Note: the PDK is modified. The flow below ran on IHP SG13G2 with a modified .lib file, in which the cells' delays, pin capacitances and power were randomly rescaled. The results are therefore not those of the original IHP SG13G2. The other PDK files (.lef, .gds, wire RC) are unchanged.

--- config.mk ---
export PLATFORM = ihp-sg13g2
export DESIGN_NAME = uart_rx_param
export DESIGN_NICKNAME = d
export VERILOG_FILES = /design/src/rtl/uart_pkg.sv /design/src/rtl/uart_baud_tick.sv /design/src/rtl/uart_rx_param.sv
export SDC_FILE = /design/constraint.sdc
export NUM_CORES = 1
export LEC_CHECK = 0
export ABC_AREA = 0
export BUFFER_PORTS_ARGS = -buffer_cell sg13g2_buf_4
export CORE_ASPECT_RATIO = 1.2
export CORE_MARGIN = 20
export CORE_UTILIZATION = 60
export DETAILED_ROUTE_END_ITERATION = 8
export GPL_TIMING_DRIVEN = 0
export LIB_FILES = /design/modified/sg13g2_stdcell_typ_1p20V_25C.lib
export PLACE_DENSITY = 0.94
export SETUP_SLACK_MARGIN = 0.3
export SYNTH_ARGS = -nofsm -noshare
export SYNTH_HDL_FRONTEND = slang
export SYNTH_SLANG_ARGS = --single-unit
--- constraint.sdc ---
create_clock -name clk -period 5.15 [get_ports clk]
set_clock_uncertainty 0.2 [all_clocks]
set_input_delay 0.515 -clock clk [delete_from_list [all_inputs] [get_ports clk]]
set_output_delay 0.515 -clock clk [all_outputs]
set_load 0.03 [all_outputs]
--- src/rtl/uart_pkg.sv ---
// uart_pkg: shared UART receiver states, parity modes and baud divider helper
package uart_pkg;
  typedef enum logic [2:0] {IDLE, START, DATA, PARITY, STOP, BREAK} state_t;
  localparam int PARITY_NONE = 0;
  localparam int PARITY_ODD = 1;
  localparam int PARITY_EVEN = 2;
  function automatic int calcDiv(input int clockRate, input int baudRate, input int overSample);
    return clockRate / (baudRate * overSample);
  endfunction
endpackage

--- src/rtl/uart_baud_tick.sv ---
// uart_baud_tick: one-cycle oversampling strobe every DIV clocks, restartable on a start edge
module uart_baud_tick #(
  parameter int CLOCK_RATE = 12000000,
  parameter int BAUD_RATE = 9600,
  parameter int OVERSAMPLE = 16
) (
  input  logic clk,
  input  logic reset,
  input  logic restart,
  output logic tick
);
  import uart_pkg::*;
  localparam int DIV = calcDiv(CLOCK_RATE, BAUD_RATE, OVERSAMPLE);
  localparam int CW = $clog2(DIV);
  if (DIV < 2) begin : gDivErr
    $error("uart_baud_tick: clock too slow for baud rate and oversampling");
  end
  logic [CW-1:0] cnt;
  assign tick = cnt == CW'(DIV - 1);
  always_ff @(posedge clk or posedge reset)
    if (reset) cnt <= '0;
    else cnt <= (restart || tick) ? '0 : cnt + 1'b1;
endmodule

--- src/rtl/uart_rx_param.sv ---
// uart_rx_param: oversampled UART receiver with majority vote, parity and framing checks
module uart_rx_param #(
  parameter int CLOCK_RATE = 12000000,
  parameter int BAUD_RATE = 9600,
  parameter int DATA_BITS = 8,
  parameter int PARITY = 0,
  parameter int STOP_BITS = 1,
  parameter int OVERSAMPLE = 16
) (
  input  logic                 clk,
  input  logic                 reset,
  input  logic                 en,
  input  logic                 in,
  output logic                 busy,
  output logic                 done,
  output logic                 err,
  output logic                 parityErr,
  output logic                 frameErr,
  output logic [DATA_BITS-1:0] out
);
  import uart_pkg::*;
  localparam int M = OVERSAMPLE / 2;
  localparam int SW = $clog2(OVERSAMPLE);
  localparam int BW = $clog2(DATA_BITS);
  if (DATA_BITS < 5 || DATA_BITS > 9 || PARITY < 0 || PARITY > 2 || STOP_BITS < 1 || STOP_BITS > 2 ||
      OVERSAMPLE < 8 || OVERSAMPLE % 2 != 0) begin : gParamErr
    $error("uart_rx_param: illegal parameter combination");
  end
  state_t state, stateN;
  logic syncA, s, sPrev, tick, restart, finish, commit, vote, v0, v1, parBad, frmBad, stopCnt;
  logic [SW-1:0] sc;
  logic [BW-1:0] bitCnt;
  logic [DATA_BITS-1:0] sh;
  uart_baud_tick #(
    .CLOCK_RATE(CLOCK_RATE),
    .BAUD_RATE(BAUD_RATE),
    .OVERSAMPLE(OVERSAMPLE)
  ) uTick (
    .clk(clk),
    .reset(reset),
    .restart(restart),
    .tick(tick)
  );
  assign commit = tick && sc == SW'(M + 1);
  assign vote = (v0 & v1) | (v0 & s) | (v1 & s);
  assign busy = state inside {START, DATA, uart_pkg::PARITY, STOP};
  assign err = parityErr | frameErr;
  always_ff @(posedge clk or posedge reset)
    if (reset) state <= IDLE;
    else state <= stateN;
  always_comb begin
    stateN = state;
    restart = 1'b0;
    finish = 1'b0;
    if (state != IDLE && !en) stateN = IDLE;
    else
      case (state)
        IDLE: if (en && sPrev && !s) begin
          stateN = START;
          restart = 1'b1;
        end
        START: if (commit) stateN = vote ? IDLE : DATA;
        DATA: if (commit && bitCnt == BW'(DATA_BITS - 1))
          stateN = PARITY == PARITY_NONE ? STOP : uart_pkg::PARITY;
        uart_pkg::PARITY: if (commit) stateN = STOP;
        STOP: if (commit && stopCnt == 1'(STOP_BITS - 1)) begin
          finish = 1'b1;
          stateN = (frmBad || !vote) ? BREAK : IDLE;
        end
        BREAK: if (s) stateN = IDLE;
        default: stateN = IDLE;
      endcase
  end
  always_ff @(posedge clk or posedge reset)
    if (reset) begin
      syncA <= 1'b1;
      s <= 1'b1;
      sPrev <= 1'b1;
      done <= 1'b0;
      sc <= '0;
      v0 <= 1'b0;
      v1 <= 1'b0;
      bitCnt <= '0;
      stopCnt <= 1'b0;
      parBad <= 1'b0;
      frmBad <= 1'b0;
      sh <= '0;
      out <= '0;
      parityErr <= 1'b0;
      frameErr <= 1'b0;
    end else begin
      syncA <= in;
      s <= syncA;
      sPrev <= s;
      done <= finish;
      if (restart) sc <= '0;
      else if (tick) sc <= sc == SW'(OVERSAMPLE - 1) ? '0 : sc + 1'b1;
      if (tick && sc == SW'(M - 1)) v0 <= s;
      if (tick && sc == SW'(M)) v1 <= s;
      if (restart) begin
        bitCnt <= '0;
        stopCnt <= 1'b0;
        parBad <= 1'b0;
        frmBad <= 1'b0;
      end
      if (commit && state == DATA) begin
        sh <= {vote, sh[DATA_BITS-1:1]};
        bitCnt <= bitCnt + 1'b1;
      end
      if (commit && state == uart_pkg::PARITY)
        parBad <= PARITY == PARITY_ODD ? ~(^sh ^ vote) : (^sh ^ vote);
      if (commit && state == STOP) begin
        frmBad <= frmBad | ~vote;
        stopCnt <= stopCnt + 1'b1;
      end
      if (finish) begin
        out <= sh;
        parityErr <= parBad;
        frameErr <= frmBad | ~vote;
      end
    end
endmodule

--- ihp-sg13g2_excerpts/config.mk ---
# Some lines of ihp-sg13g2/config.mk
# A value set with ?= is a default, which the design's own settings replace.
export DONT_USE_CELLS += \
sg13g2_lgcp_1 \
sg13g2_sighold \
sg13g2_slgcp_1 \
sg13g2_dfrbp_2
export CORE_MARGIN ?= 17.5
export PLACE_DENSITY ?= 0.65
export MIN_ROUTING_LAYER    ?= Metal2
export MAX_ROUTING_LAYER    ?= Metal5
--- ihp-sg13g2_excerpts/tech.lef ---
# Some lines of ihp-sg13g2/lef/sg13g2_tech.lef
LAYER Metal2
  TYPE ROUTING ;
  DIRECTION VERTICAL ;
  PITCH 0.48 ;
  WIDTH 0.20 ;
END Metal2
LAYER Metal3
  TYPE ROUTING ;
  DIRECTION HORIZONTAL ;
  PITCH 0.42 ;
  WIDTH 0.20 ;
END Metal3
LAYER Metal4
  TYPE ROUTING ;
  DIRECTION VERTICAL ;
  PITCH 0.48 ;
  WIDTH 0.20 ;
END Metal4
LAYER Metal5
  TYPE ROUTING ;
  DIRECTION HORIZONTAL ;
  PITCH 0.42 ;
  WIDTH 0.20 ;
END Metal5
# Some lines of ihp-sg13g2/lef/sg13g2_stdcell.lef
SITE CoreSite
  CLASS CORE ;
  SIZE 0.48 BY 3.78 ;
END CoreSite
--- ihp-sg13g2_excerpts/setRC.tcl ---
# Some lines of ihp-sg13g2/setRC.tcl
# Resistance in kohm and capacitance in pF, per um of wire. Final timing uses extracted values instead.
set_layer_rc -layer Metal2 -resistance 2.53519E-03 -capacitance 1.69121E-04
set_layer_rc -layer Metal3 -resistance 1.54329E-03 -capacitance 1.82832E-04
set_layer_rc -layer Metal4 -resistance 6.31424E-04 -capacitance 1.66454E-04
set_layer_rc -layer Metal5 -resistance 6.84051E-04 -capacitance 8.57431E-05
set_wire_rc -signal -resistance 2.07259E-03 -capacitance 1.73072E-04
set_wire_rc -clock -resistance 2.48603E-03 -capacitance 1.44812E-04
--- ihp-sg13g2_excerpts/modified/cells.lib ---
/* modified .lib (not the original values) */
/* An excerpt, not the whole library; the values are the modified ones that the flow read. Cells:
   for some kinds of gate, the type with the most total area after synthesis of run 1. Some cells of
   the worst setup path after synthesis of run 1 are included. Some of that path's arcs have their
   delay table, with only the index points near the path's slews and loads. Where several tables fit
   an arc's edges, the slowest sets its delay; tables that set no delay on this path are left out.
   The other tables are samples, cut to their first index points. Other cells, attributes and tables
   are omitted. */
/* /design/modified/sg13g2_stdcell_typ_1p20V_25C.lib (modified) */
library (sg13g2_stdcell_typ_1p20V_25C) {
  delay_model : table_lookup;
  capacitive_load_unit (1,pf);
  leakage_power_unit : "1pW";
  time_unit : "1ns";
  voltage_unit : "1V";
  nom_voltage : 1.2;
  power_lut_template (POWER_7x7ds1) {
    variable_1 : input_transition_time;
    variable_2 : total_output_net_capacitance;
  }
  lu_table_template (TIMING_DELAY_7x7ds1) {
    variable_1 : input_net_transition;
    variable_2 : total_output_net_capacitance;
  }
  power_lut_template (passive_POWER_7x1ds1) {
    variable_1 : input_transition_time;
  }
  cell (sg13g2_a21oi_1) {
    area : 9.072;
    cell_leakage_power : 69.831;
    pin (Y) {
      direction : "output";
      function : "!((A1*A2)+B1)";
      timing () {
        related_pin : "A1";
        timing_sense : negative_unate;
        timing_type : combinational;
        cell_rise (TIMING_DELAY_7x7ds1) {
          index_1 ("0.0186, 0.0966");
          index_2 ("0.001, 0.0234");
          values ( \
            "0.0464411, 0.176916", \
            "0.0719213, 0.20905" \
          );
        }
      }
    }
    pin (A1) {
      direction : "input";
      capacitance : 0.00256183;
      rise_capacitance : 0.00253803;
      fall_capacitance : 0.00258563;
    }
    pin (A2) {
      direction : "input";
      capacitance : 0.00259207;
      rise_capacitance : 0.00263145;
      fall_capacitance : 0.00255269;
    }
    pin (B1) {
      direction : "input";
      capacitance : 0.00244655;
      rise_capacitance : 0.00250648;
      fall_capacitance : 0.00238662;
    }
  }
  cell (sg13g2_and4_1) {
    area : 14.5152;
    cell_leakage_power : 100.26;
    pin (X) {
      direction : "output";
      function : "(A*B*C*D)";
      timing () {
        related_pin : "A";
        timing_sense : positive_unate;
        timing_type : combinational;
        cell_rise (TIMING_DELAY_7x7ds1) {
          index_1 ("0.174, 0.3294");
          index_2 ("0.001, 0.0234");
          values ( \
            "0.2459, 0.369227", \
            "0.300048, 0.426314" \
          );
        }
      }
      timing () {
        related_pin : "B";
        timing_sense : positive_unate;
        timing_type : combinational;
        cell_rise (TIMING_DELAY_7x7ds1) {
          index_1 ("0.0966, 0.174");
          index_2 ("0.001, 0.0234");
          values ( \
            "0.229287, 0.351196", \
            "0.263618, 0.387659" \
          );
        }
      }
    }
    pin (A) {
      direction : "input";
      capacitance : 0.00293851;
      rise_capacitance : 0.00292194;
      fall_capacitance : 0.00295509;
    }
    pin (B) {
      direction : "input";
      capacitance : 0.00309478;
      rise_capacitance : 0.00313752;
      fall_capacitance : 0.00305202;
    }
    pin (C) {
      direction : "input";
      capacitance : 0.00308908;
      rise_capacitance : 0.00314336;
      fall_capacitance : 0.00303479;
    }
    pin (D) {
      direction : "input";
      capacitance : 0.00309895;
      rise_capacitance : 0.00316494;
      fall_capacitance : 0.00303294;
    }
  }
  cell (sg13g2_buf_2) {
    area : 9.072;
    cell_leakage_power : 85.3261;
    pin (X) {
      direction : "output";
      function : "A";
      timing () {
        related_pin : "A";
        timing_sense : positive_unate;
        timing_type : combinational;
        cell_rise (TIMING_DELAY_7x7ds1) {
          index_1 ("0.0186, 0.0966");
          index_2 ("0.001, 0.0468, 0.078");
          values ( \
            "0.09027, 0.203185, 0.273647", \
            "0.150549, 0.265204, 0.335588" \
          );
        }
      }
    }
    pin (A) {
      direction : "input";
      capacitance : 0.00272403;
      rise_capacitance : 0.00276952;
      fall_capacitance : 0.00267854;
    }
  }
  cell (sg13g2_dfrbpq_1) {
    area : 48.9888;
    cell_leakage_power : 290.994;
    pin (Q) {
      direction : "output";
      function : "IQ";
      timing () {
        related_pin : "CLK";
        timing_sense : non_unate;
        timing_type : rising_edge;
        cell_rise (TIMING_DELAY_7x7ds1) {
          index_1 ("0.0186, 0.0966");
          index_2 ("0.001, 0.0234");
          values ( \
            "0.212584, 0.301316", \
            "0.263681, 0.353195" \
          );
        }
      }
    }
    pin (CLK) {
      direction : "input";
      capacitance : 0.00324053;
      rise_capacitance : 0.00347414;
      fall_capacitance : 0.00296797;
      internal_power () {
        rise_power (passive_POWER_7x1ds1) {
          index_1 ("0.0186, 0.0966, 0.174");
          values ( \
            "0.00762229, 0.00735574, 0.00737396" \
          );
        }
      }
    }
    pin (D) {
      direction : "input";
      capacitance : 0.00166096;
      rise_capacitance : 0.00164915;
      fall_capacitance : 0.00167277;
    }
    pin (RESET_B) {
      direction : "input";
      capacitance : 0.00595139;
      rise_capacitance : 0.00596301;
      fall_capacitance : 0.0059417;
    }
    ff (IQ,IQN) {
      clear : "RESET_B'";
      clocked_on : "CLK";
      next_state : "D";
    }
  }
  cell (sg13g2_inv_1) {
    area : 5.4432;
    cell_leakage_power : 64.8933;
    pin (Y) {
      direction : "output";
      function : "!(A)";
      timing () {
        related_pin : "A";
        timing_sense : negative_unate;
        timing_type : combinational;
        cell_rise (TIMING_DELAY_7x7ds1) {
          index_1 ("0.0186, 0.0966");
          index_2 ("0.001, 0.0234");
          values ( \
            "0.0289962, 0.119705", \
            "0.0561651, 0.179604" \
          );
        }
      }
    }
    pin (A) {
      direction : "input";
      capacitance : 0.00246601;
      rise_capacitance : 0.00251051;
      fall_capacitance : 0.00242151;
    }
  }
  cell (sg13g2_mux2_1) {
    area : 18.144;
    cell_leakage_power : 115.779;
    pin (X) {
      direction : "output";
      function : "(!S*A0)+(S*A1)";
      timing () {
        related_pin : "S";
        timing_sense : negative_unate;
        timing_type : combinational;
        when : "(A0 * !A1)";
        cell_fall (TIMING_DELAY_7x7ds1) {
          index_1 ("0.0186, 0.0966, 0.174");
          index_2 ("0.001, 0.0234, 0.039");
          values ( \
            "0.198208, 0.292698, 0.34436", \
            "0.245949, 0.340336, 0.392172", \
            "0.27637, 0.370589, 0.422638" \
          );
        }
      }
      internal_power () {
        related_pin : "S";
        rise_power (POWER_7x7ds1) {
          index_1 ("0.0186, 0.0966");
          index_2 ("0.001, 0.0234, 0.039");
          values ( \
            "0.0107106, 0.0111597, 0.0111921", \
            "0.0106028, 0.0110291, 0.0110981" \
          );
        }
      }
    }
    pin (A0) {
      direction : "input";
      capacitance : 0.00233566;
      rise_capacitance : 0.00237133;
      fall_capacitance : 0.00229999;
    }
    pin (A1) {
      direction : "input";
      capacitance : 0.00242307;
      rise_capacitance : 0.0024586;
      fall_capacitance : 0.00238755;
    }
    pin (S) {
      direction : "input";
      capacitance : 0.00424226;
      rise_capacitance : 0.00428114;
      fall_capacitance : 0.00420339;
    }
  }
  cell (sg13g2_nand2_1) {
    area : 7.2576;
    cell_leakage_power : 43.0602;
    pin (Y) {
      direction : "output";
      function : "!(A*B)";
    }
    pin (A) {
      direction : "input";
      capacitance : 0.00236646;
      rise_capacitance : 0.00240066;
      fall_capacitance : 0.00233226;
    }
    pin (B) {
      direction : "input";
      capacitance : 0.00244206;
      rise_capacitance : 0.00253874;
      fall_capacitance : 0.00234536;
    }
  }
  cell (sg13g2_nand3_1) {
    area : 9.072;
    pin (Y) {
      direction : "output";
      function : "!(A*B*C)";
      timing () {
        related_pin : "B";
        timing_sense : negative_unate;
        timing_type : combinational;
        cell_fall (TIMING_DELAY_7x7ds1) {
          index_1 ("0.0186, 0.0966, 0.174");
          index_2 ("0.001, 0.0234");
          values ( \
            "0.0495828, 0.175438", \
            "0.0737498, 0.20745", \
            "0.0896863, 0.236788" \
          );
        }
      }
    }
    pin (A) {
      direction : "input";
      capacitance : 0.00236141;
      rise_capacitance : 0.00239091;
      fall_capacitance : 0.00233192;
    }
    pin (B) {
      direction : "input";
      capacitance : 0.00246778;
      rise_capacitance : 0.00255423;
      fall_capacitance : 0.00238134;
    }
    pin (C) {
      direction : "input";
      capacitance : 0.00244292;
      rise_capacitance : 0.00254221;
      fall_capacitance : 0.00234363;
    }
  }
  cell (sg13g2_nor2_1) {
    area : 7.2576;
    cell_leakage_power : 66.3388;
    pin (Y) {
      direction : "output";
      function : "!(A+B)";
      timing () {
        related_pin : "A";
        timing_sense : negative_unate;
        timing_type : combinational;
        cell_rise (TIMING_DELAY_7x7ds1) {
          index_1 ("0.0186, 0.0966, 0.174");
          index_2 ("0.001, 0.0234, 0.039");
          values ( \
            "0.0494985, 0.204042, 0.309981", \
            "0.0774205, 0.240767, 0.347063", \
            "0.0925922, 0.272811, 0.380463" \
          );
        }
      }
    }
    pin (A) {
      direction : "input";
      capacitance : 0.00285824;
      rise_capacitance : 0.00283145;
      fall_capacitance : 0.00288503;
    }
    pin (B) {
      direction : "input";
      capacitance : 0.00274392;
      rise_capacitance : 0.0028132;
      fall_capacitance : 0.00267462;
    }
  }
  cell (sg13g2_o21ai_1) {
    area : 9.072;
    cell_leakage_power : 120.308;
    pin (Y) {
      direction : "output";
      function : "!((A1+A2)*B1)";
      timing () {
        related_pin : "A2";
        timing_sense : negative_unate;
        timing_type : combinational;
        cell_rise (TIMING_DELAY_7x7ds1) {
          index_1 ("0.0966, 0.174");
          index_2 ("0.001, 0.0234, 0.039");
          values ( \
            "0.156457, 0.448546, 0.640294", \
            "0.193205, 0.510495, 0.703023" \
          );
        }
      }
    }
    pin (A1) {
      direction : "input";
      capacitance : 0.00279839;
      rise_capacitance : 0.00287527;
      fall_capacitance : 0.0027215;
    }
    pin (A2) {
      direction : "input";
      capacitance : 0.0027727;
      rise_capacitance : 0.00292786;
      fall_capacitance : 0.00261754;
    }
    pin (B1) {
      direction : "input";
      capacitance : 0.00266399;
      rise_capacitance : 0.00273868;
      fall_capacitance : 0.0025893;
    }
  }
  cell (sg13g2_or2_1) {
    area : 9.072;
    cell_leakage_power : 95.3628;
    pin (X) {
      direction : "output";
      function : "(A+B)";
      timing () {
        related_pin : "A";
        timing_sense : positive_unate;
        timing_type : combinational;
        cell_rise (TIMING_DELAY_7x7ds1) {
          index_1 ("0.0186, 0.0966, 0.174");
          index_2 ("0.001, 0.0234, 0.039");
          values ( \
            "0.0603124, 0.130905, 0.177378", \
            "0.100078, 0.17123, 0.21776", \
            "0.125722, 0.197804, 0.244291" \
          );
        }
      }
    }
    pin (A) {
      direction : "input";
      capacitance : 0.00237;
      rise_capacitance : 0.00236093;
      fall_capacitance : 0.00237906;
    }
    pin (B) {
      direction : "input";
      capacitance : 0.00220524;
      rise_capacitance : 0.002255;
      fall_capacitance : 0.00215546;
    }
  }
  cell (sg13g2_xnor2_1) {
    area : 14.5152;
    cell_leakage_power : 179.186;
    pin (Y) {
      direction : "output";
      function : "!(A^B)";
      timing () {
        related_pin : "A";
        timing_sense : non_unate;
        timing_type : combinational;
        cell_rise (TIMING_DELAY_7x7ds1) {
          index_1 ("0.0186, 0.0966, 0.174");
          index_2 ("0.001, 0.0234");
          values ( \
            "0.0821381, 0.281487", \
            "0.123726, 0.33006", \
            "0.149561, 0.372014" \
          );
        }
      }
      internal_power () {
        related_pin : "B";
        rise_power (POWER_7x7ds1) {
          index_1 ("0.0186, 0.0966");
          index_2 ("0.001, 0.0234, 0.039");
          values ( \
            "0.00970469, 0.00966435, 0.00944418", \
            "0.00929331, 0.00948565, 0.00943891" \
          );
        }
      }
    }
    pin (A) {
      direction : "input";
      capacitance : 0.00562179;
      rise_capacitance : 0.00565498;
      fall_capacitance : 0.0055886;
    }
    pin (B) {
      direction : "input";
      capacitance : 0.00508831;
      rise_capacitance : 0.00510961;
      fall_capacitance : 0.00506701;
    }
  }
}
# results with the modified .lib
# Word-level counts from Yosys, hierarchy flattened

Index checks and enable logic that the tools add are counted.

$add $sub $neg: 4
Equality and inequality tests: 17
Muxes and demuxes: 26
Bitwise logic cells: 10
Reductions and logical operators: 25

Operators with widths:

| operator              | number |
|---|---|
| $mux W3               | 10 |
| $pmux W3 S6           | 1 |
| $eq A4 B4 Y1 const B  | 3 |
| $mux W4               | 3 |
| $logic_and A1 B1 Y1   | 11 |
| $mux W1               | 10 |
| $eq A3 B3 Y1 const B  | 3 |
| $reduce_bool A2 Y1    | 4 |
| $reduce_xor A8 Y1     | 1 |
| $add A7 B1 Y7 const B | 1 |
| $eq A7 B7 Y1 const B  | 1 |
| $mux W7               | 1 |
| $eq A3 B2 Y1 const B  | 2 |
| $ne A3 B1 Y1 const B  | 2 |
| $ne A3 B2 Y1 const B  | 2 |
| $ne A3 B3 Y1 const B  | 2 |
| $reduce_and A6 Y1     | 1 |
| $add A4 B1 Y4 const B | 1 |
| $eq A4 B3 Y1 const B  | 1 |
| $or A1 B1 Y1          | 4 |
| $reduce_bool A4 Y1    | 1 |
| $add A3 B1 Y3 const B | 1 |
| $and A1 B1 Y1         | 3 |
| $eq A3 B1 Y1 const B  | 1 |
| other kinds (8)       | 12 |

Flip-flop bits (word level): 44
Bits of input ports: 4
Output and inout port bits: 13
Logic and storage cells: 99

# Longest topological paths before layout

Gate-level depths: netlist of run 1.

Depth after elaboration: 9
Depth in mapped cells: 6
Gate-level depth less buffers: 5

# Cells and area by module

Synthesis of run 1 repeated with hierarchy kept, for this count alone.

Cell total of the unflattened synthesis: 190
Area, all modules: 3,759.4 µm²

By module, submodules not included:

| module         | instances | cells each | area each (µm²) |
|---|---|---|---|
| uart_rx_param  | 1         | 149        | 3,100.8 |
| uart_baud_tick | 1         | 41         | 658.6 |

# Least setup slack after synthesis of run 1

OpenSTA, ideal clock, no wires.

Path type: register to register
From: reg uTick.cnt[2]
To: reg state[1]
Data arrival time: 1,504 ps
Data required time: 4,776 ps
Path slack: 3,272 ps
Stages on the path, launching flop included: 6
Period minus slack after synthesis: 1,878 ps
Path through: dfrbpq_1 -> and4_1 -> nand3_1 -> o21ai_1 -> and4_1 -> mux2_1

Longest elaborated chain between the ends: 5

Ends and longest elaborated chain:

| item                                          | RTL line                                 | RTL |
|---|---|---|
| start: declaration                            | uart_baud_tick.sv:18                     | `logic [CW-1:0] cnt;` |
| start signal: assignment                      | uart_baud_tick.sv:22                     | `else cnt <= (restart \|\| tick) ? '0 : cnt + 1'b1;` |
| $eq A7 B7 Y1 (*)                              | uart_baud_tick.sv:19                     | `assign tick = cnt == CW'(DIV - 1);` |
| $logic_and A1 B1 Y1 (*)                       | uart_rx_param.sv:44                      | `assign commit = tick && sc == SW'(M + 1);` |
| $logic_and A1 B1 Y1, on equally long branches | uart_rx_param.sv:66, uart_rx_param.sv:63 |  |
| $ne A3 B1 Y1 (no line)                        | --                                       |  |
| $reduce_and A6 Y1 (no line) (*)               | --                                       |  |
| end signal: assignment                        | uart_rx_param.sv:50                      | `else state <= stateN;` |
| end: declaration                              | uart_rx_param.sv:29                      | `state_t state, stateN;` |

Mark *: on every way between the ends. The rest lies on a longest branch, timed or not.
A chain may end at the register's enable or synchronous reset.

# Worst setup path after layout of run 1

From: reg uTick.cnt[1]
To: reg sh[0]

Longest elaborated chain between the ends: 3

Ends and longest elaborated chain:

| item                   | RTL line             | RTL |
|---|---|---|
| $eq A7 B7 Y1           | uart_baud_tick.sv:19 |  |
| $logic_and A1 B1 Y1    | uart_rx_param.sv:44  |  |
| $logic_and A1 B1 Y1    | uart_rx_param.sv:106 | `if (commit && state == DATA) begin` |
| end signal: assignment | uart_rx_param.sv:107 | `sh <= {vote, sh[DATA_BITS-1:1]};` |
| end: declaration       | uart_rx_param.sv:33  | `logic [DATA_BITS-1:0] sh;` |

Every way passes these cells.

# Cells and area after synthesis of run 1, for the excerpt's cell types

Instances and area:

| library cell     | number | area (µm²) |
|---|---|---|
| dfrbpq_1         | 44     | 2,155.5 |
| mux2_1           | 25     | 453.6 |
| xnor2_1          | 17     | 246.8 |
| nor2_1           | 20     | 145.2 |
| o21ai_1          | 8      | 72.6 |
| nand2_1          | 8      | 58.1 |
| a21oi_1          | 6      | 54.4 |
| nand3_1          | 5      | 45.4 |
| inv_1            | 8      | 43.5 |
| or2_1            | 4      | 36.3 |
| and4_1           | 2      | 29.0 |
| buf_2            | 2      | 18.1 |
| other types (15) | 37     | 417.2 |
| all cells        | 186    | 3,775.7 |

# Worst setup path after synthesis of run 1, arc by arc

OpenSTA, ideal clock, no wires.

Path type: register to register
Clock arrival at the launching flip-flop: 0.0000 ns

Arc by arc:

| library cell | arc      | transitions  | input slew (ns) | fanout | load (pF) | cell delay (ns) |
|---|---|---|---|---|---|---|
| dfrbpq_1     | CLK -> Q | rise -> rise | 0.0000          | 6      | 0.0188    | 0.2709 |
| and4_1       | B -> X   | rise -> rise | 0.1165          | 3      | 0.0075    | 0.2738 |
| nand3_1      | B -> Y   | rise -> fall | 0.0833          | 6      | 0.0153    | 0.1539 |
| o21ai_1      | A2 -> Y  | fall -> rise | 0.1453          | 2      | 0.0055    | 0.2420 |
| and4_1       | A -> X   | rise -> rise | 0.1929          | 3      | 0.0115    | 0.3104 |
| mux2_1       | S -> X   | rise -> fall | 0.1082          | 1      | 0.0017    | 0.2534 |

Data arrival time: 1.5043 ns
Data required time: 4.7764 ns
Path slack: 3.2721 ns

# results with the modified .lib
==> results_dict.tcl, run 1 <==
set metrics [dict create \
    period_needed_ns 2.47 \
    reg2reg_from "uTick.cnt[1]" \
    diodes 0 \
    wl_per_cell_um 26.3 \
    setup_violations 0 \
    wl_metal4_um 261 \
    status "complete, no violations" \
    syn_area_mm2 0.00378 \
    clockRootBuffer "buf_4" \
    peakVddDrop_mv 1.76 \
    syn-mean-instance-area_um2 20.3 \
    grt_max_degree 9 \
    synth-compound-area-share_pct 4.27 \
    grt_use_total_pct 6.27 \
    cp_max_fo 8 \
    slew_headroom_pct 83.4 \
    worstPathArrival_ns 2.51 \
    synth_comb_area_leader "simple AND/OR/NAND/NOR gates" \
    instances_no_fill 227 \
    io_buffers 16 \
    ff2ff_path_depth 6 \
    p_seq_share_pct 54.0 \
    fin_crit_sh_pct 48.0 \
    placed_area_mm2 0.00410 \
    dieArea_mm2 0.0143 \
    cts_setup_buffers 0 \
    timing.setup.tns_ns 0 \
    grt_remaining_overflow 0 \
    synthTopCellsByCount "dfrbpq_1 (44), mux2_1 (25), nor2_1 (20), xnor2_1 (17)" \
    synth_flop_cell "dfrbpq_1" \
    routed_via_density 6.61 \
    powerDensity_mw_per_mm2 178 \
    p_sw_share_pct 27.6 \
    ys_warn_count 1 \
    initial_core_util_pct 63.1 \
    switchingPower_uw 210 \
    drv_slew 0 \
    globalplace.congestion 0.453 \
    path_class "flip-flop to flip-flop" \
    hp-class "flip-flop to flip-flop" \
    hold_buffers 0 \
    htree_levels 3 \
    nWellTaps 0 \
    clk_latency_ns 0.41 \
    cap_violations 0 \
    leakage_uw 0.0973 \
    min_to "s" \
    synthMuxAreaShare_pct 12.0 \
    hold-path-cell-count 0 \
    ant_nets 0 \
    cts.sinks 44 \
    drt_iter0_markers 141 \
    critPathLaunch "uTick.cnt[1]" \
    highest_layer "Metal4" \
    die_y_um 127 \
    die_x_um 112 \
    grt_first_pass_wirelength_um 9590 \
    rrSetupSlack_ns 2.68 \
    whs_ns 0.0855 \
    combPwrFrac_pct 21.7 \
    start_kind "flip-flop" \
    cp.required_ns 5.19 \
    cts_buffer_depth 2 \
    cp_cell_sequence "nor3_2 > nand4_1 > nor4_2 > buf_2 > buf_1 > mux2_1" \
    antenna_found_initial 0 \
    yosysTopAreaCell "dfrbpq_1" \
    endpoint_kind "flip-flop" \
    synth-simple-area-share_pct 17.1 \
    synth.distinct_cells 27 \
    route.metal3.wl_um 2220 \
    worstMarginPinSlew_ns 0.417 \
    synthToLayoutAreaGrowth_pct 13.5 \
    synth_seq_cells 44 \
    place_inst 214 \
    num_vias 1500 \
    clk_pin_slew_ns 0.08 \
    grt_pass1_vias 1466 \
    intPower_uw 551 \
    first_pass_iters 4 \
    ys_seq_area_share_pct 57.1 \
    cts_buffers 9 \
    syn_nets 190 \
    ioPinCount 17 \
    hpwl_um 4440 \
    rsz0062_at_grt "no" \
    synth_top_area_share_pct 57.1 \
    drcViolationCount 0 \
    crit_family "simple AND/OR/NAND/NOR gates" \
    cts_tree "built" \
    drive_above_1_share_pct 15.4 \
    synthCells 186 \
    synth.most_common_cell "dfrbpq_1" \
    placementRows 22 \
    final_net_count 229 \
    clkPwrFrac_pct 24.3 \
    wl_um 5970 \
    max_freq_mhz 405 \
    hold_viol_final 0 \
    crit_slowest_cell "nor4_2" \
    synth-xor-area-share_pct 7.69 \
    routedLengthmetal2_um 3490 \
    min_from "syncA" \
    fin_area_mm2 0.00428 \
    max_stage_delay_ns 0.38 \
    synthTopCellsByArea "dfrbpq_1 (57%), mux2_1 (12%), xnor2_1 (6.5%)" \
    worst-path-buf-inv 2 \
    cts-resized-gates 0 \
    coreArea_mm2 0.00599 \
    drv_fanout 0 \
    r2r_end "sh[0]" \
]
## through the flow
stage | util, % | power, uW | worst slack, ns
final | 71.5 | 761 | 2.68
after CTS | 71.5 | 761 | 2.69
after global routing | 71.5 | 797 | 2.53
after detailed placement | 68.4 | 578 | 2.76
after global placement | 66.9 | 564 | 2.34
after floorplan | - | 526 | 2.80
## per-layer routing
metal | vias to the layer above | track usage (%)
Metal1 | 756 | -
Metal2 | 700 | 18.6
Metal3 | 44 | 7.94
Metal4 | 0 | 0
Metal5 | - | 0
## power groups by stage
stage	Sequential [uW]	Clock [uW]	Combinational (uW)
5_1_grt	416	200	182
3_5_place_dp	416	0	161
6_report	411	185	165
2_1_floorplan	405	0	121
3_3_place_gp	415	0	149
4_1_cts	410	187	165
## logic make-up after synthesis
logic type | Yosys count
AO/OA/AOI/OAI | 17
XOR/XNOR | 20
buffers and inverters | 11
flip-flops | 44
multiplexers | 25
AND/OR/NAND/NOR | 69
## worst register-to-register path: stages (launching register included)
cell and delay (ns):
dfrbpq_1 0.31, nor3_2 0.24, nand4_1 0.24, nor4_2 0.38, buf_2 0.31, buf_1 0.32
mux2_1 0.32
## placed cells by master (no fill, tap or decap), drive strengths merged, types with 3 or more instances in the layout
cell type / netlist / routed
dfrbpq: 44 / 44
buf: 3 / 44
mux2: 25 / 25
nor2: 20 / 20
xnor2: 17 / 17
inv: 8 / 8
nand2: 8 / 8
o21ai: 8 / 8
nor3: 7 / 7
a21oi: 6 / 6
nand2b: 5 / 5
nand4: 5 / 5
nand3: 5 / 5
or2: 5 / 5
nor4: 5 / 5
xor2: 3 / 3
## layout make-up
cell class | instances | area [um^2]
clock buffers | 13 | 189
flip-flops and latches | 44 | 2160
fillers | 246 | 1700
multi-input cells | 131 | 1550
repair buffers | 28 | 319
inverters | 8 | 43.5
plain buffers | 3 | 25.4
## sequential cells by signal (all words and copies together), names as in the netlist
signal / flops
bitCnt: 3
v0: 1
frmBad: 1
syncA: 1
out: 8
sh: 8
sPrev: 1
stopCnt: 1
done: 1
parityErr: 1
parBad: 1
sc: 4
state: 3
frameErr: 1
v1: 1
uTick.cnt: 7
s: 1
## worst max-delay path by stage
| stage | end | depth (start not counted) | slack (ns) |
|---|---|---|---|
| 6_report | sh[0] | 6 | 2.68 |
| 5_1_grt | sh[0] | 6 | 2.53 |
| 4_1_cts | sh[2] | 6 | 2.69 |
| 3_5_place_dp | sh[2] | 6 | 2.76 |
| 3_3_place_gp | frmBad | 2 | 2.34 |
| 2_1_floorplan | bitCnt[0] | 1 | 2.80 |
Power figures use the tool's default switching activity.
==> run 2, diff against run 1 <==
Settings changed: CORE_UTILIZATION 60 to 58, PLACE_DENSITY 0.94 to 0.91.
Clock period 5.15 ns to 2.5 ns, I/O delays scaled along.
# results with the modified .lib
==> run 2 against run 1 <==
Critical path depth decreased by 1. Final cell count increased by 3.5%. Routed wire length decreased by 10%. Fmax increased by 17%. Non-clock buffer count increased by 8. Worst setup slack got worse by 2.3 ns. Largest power group unchanged. Highest routed layer unchanged.
==> results_dict.tcl, run 2 (synthesized netlist as in run 1, its figures left out) <==
set metrics [dict create \
    slew_headroom_pct 82.9 \
    cts_buffers 9 \
    cap_violations 0 \
    fin_area_mm2 0.00439 \
    placementRows 22 \
    hpwl_um 3940 \
    worstMarginPinSlew_ns 0.428 \
    grtUsagemetal4_pct 0.100 \
    place_inst 213 \
    wl_metal4_um 246 \
    io_buffers 16 \
    drive_above_1_share_pct 17.9 \
    worstPathArrival_ns 2.16 \
    dieArea_mm2 0.0146 \
    use_metal2_pct 14.6 \
    synthToLayoutAreaGrowth_pct 16.2 \
    drt_iter0_markers 78 \
    final_core_util_pct 71.8 \
    wl_um 5380 \
    placed_area_mm2 0.00409 \
    drv_fanout 0 \
    hp-class "flip-flop to flip-flop" \
    initial_core_util_pct 61.8 \
    leakage_uw 0.0979 \
    num_vias 1454 \
    path_class "flip-flop to flip-flop" \
    critPathLaunch "uTick.cnt[3]" \
    clk_latency_ns 0.41 \
    htree_levels 3 \
    wl_per_cell_um 22.9 \
    setup_violations 0 \
    die_x_um 114 \
    cts_buffer_depth 2 \
    final_net_count 237 \
    rsz0062_at_grt "no" \
    cp_max_fo 5 \
    grt_remaining_overflow 0 \
    final_cell_mix "dfrbpq_1 (41), buf_4 (29), mux2_1 (25)" \
    grtUsagemetal3_pct 7.80 \
    max_freq_mhz 473 \
    cts_tree "built" \
    crit_end "state[0]" \
    globalplace.congestion 0.464 \
    hold_viol_final 0 \
    diodes 0 \
    routedLengthmetal2_um 2930 \
    top_usage_layer "Metal2" \
    layout_commonest_cell "dfrbpq_1" \
    drv_slew 0 \
    instances_no_fill 235 \
    endpoint_kind "flip-flop" \
    routed_via_density 6.19 \
    reg.largest.list "out x8, sh x8, uTick.cnt x7" \
    route.metal3.wl_um 2200 \
    fin_crit_sh_pct 84.6 \
    peakVddDrop_mv 2.40 \
    clockRootBuffer "buf_4" \
    powerDensity_mw_per_mm2 355 \
    start_kind "flip-flop" \
    coreArea_mm2 0.00611 \
    cts.sinks 44 \
    die_y_um 128 \
    grt_pass1_vias 1461 \
    grt_first_pass_wirelength_um 8550 \
    rrSetupSlack_ns 0.38 \
    antenna_found_initial 0 \
    nWellTaps 0 \
    cp.required_ns 2.55 \
    ioPinCount 17 \
    ff2ff_path_depth 5 \
    status "complete, no violations" \
    first_pass_iters 4 \
    grt_use_total_pct 5.40 \
    reg2reg_from "uTick.cnt[3]" \
    grt_max_degree 9 \
    ant_nets 0 \
    r2r_end "state[0]" \
    clk_pin_slew_ns 0.07 \
    drcViolationCount 0 \
    period_needed_ns 2.12 \
]
==> run 2: changes by cell type in the layout (fill, tap and decap cells not counted), sizes merged <==
cell,change
dlygate4sd3,+2
buf,+6
==> run 2: worst max-delay path: stages, from the launching register on <==
cell,delay (ns)
dfrbpq_1,0.36
and4_1,0.30
nand3_1,0.18
o21ai_1,0.30
and4_1,0.36
mux2_1,0.26
==> run 2: through the flow <==
stage | setup slack, ns | setup TNS [ns] | hold WS, ns | total power (uW)
6_report | 0.385 | 0 | 0.0812 | 1560
5_1_grt | 0.265 | 0 | 0.0910 | 1640
4_1_cts | 0.312 | 0 | 0.0824 | 1560
3_5_place_dp | 0.0863 | 0 | 0.0542 | 1180
3_3_place_gp | -0.0459 | -1.77 | 0.0554 | 1160
2_1_floorplan | 0.415 | 0 | 0.0533 | 1080
==> run 2: how the worst min path moves through the flow <==
stage	startpoint	to	slack [ns]	cells past startpoint
after floorplan	syncA	s	0.05	0
after global placement	syncA	s	0.06	0
after detailed placement	syncA	s	0.05	0
after CTS	syncA	s	0.08	0
after global routing	syncA	s	0.09	0
final	syncA	s	0.08	0
==> run 2: area by class of cell <==
class / instances / area, um^2
flip-flops and latches: 44 / 2160
fillers: 257 / 1720
multi-input cells: 131 / 1550
repair buffers: 36 / 417
clock buffers: 13 / 189
inverters: 8 / 43.5
plain buffers: 3 / 25.4
==> run 2: routing by layer <==
layer / part of all wire, % / up-vias
Metal2: 54 / 640
Metal4: 4.6 / 0
Metal1: - / 775
Metal5: 0 / -
Metal3: 41 / 39
==> run 2: power breakdown <==
| part | switching, uW | total [uW] | internal (uW) |
|---|---|---|---|
| logic | 170 | 338 | 168 |
| clock network | 159 | 372 | 213 |
| registers | 84.0 | 848 | 764 |
==> run 2: timing repair <==
item,4_1_cts,5_1_grt
gates resized for setup,6,2
hold buffers,2,0
hold endpoints to repair,2,0
pin swaps,1,3
setup buffers,0,7
setup endpoints to repair,14,18
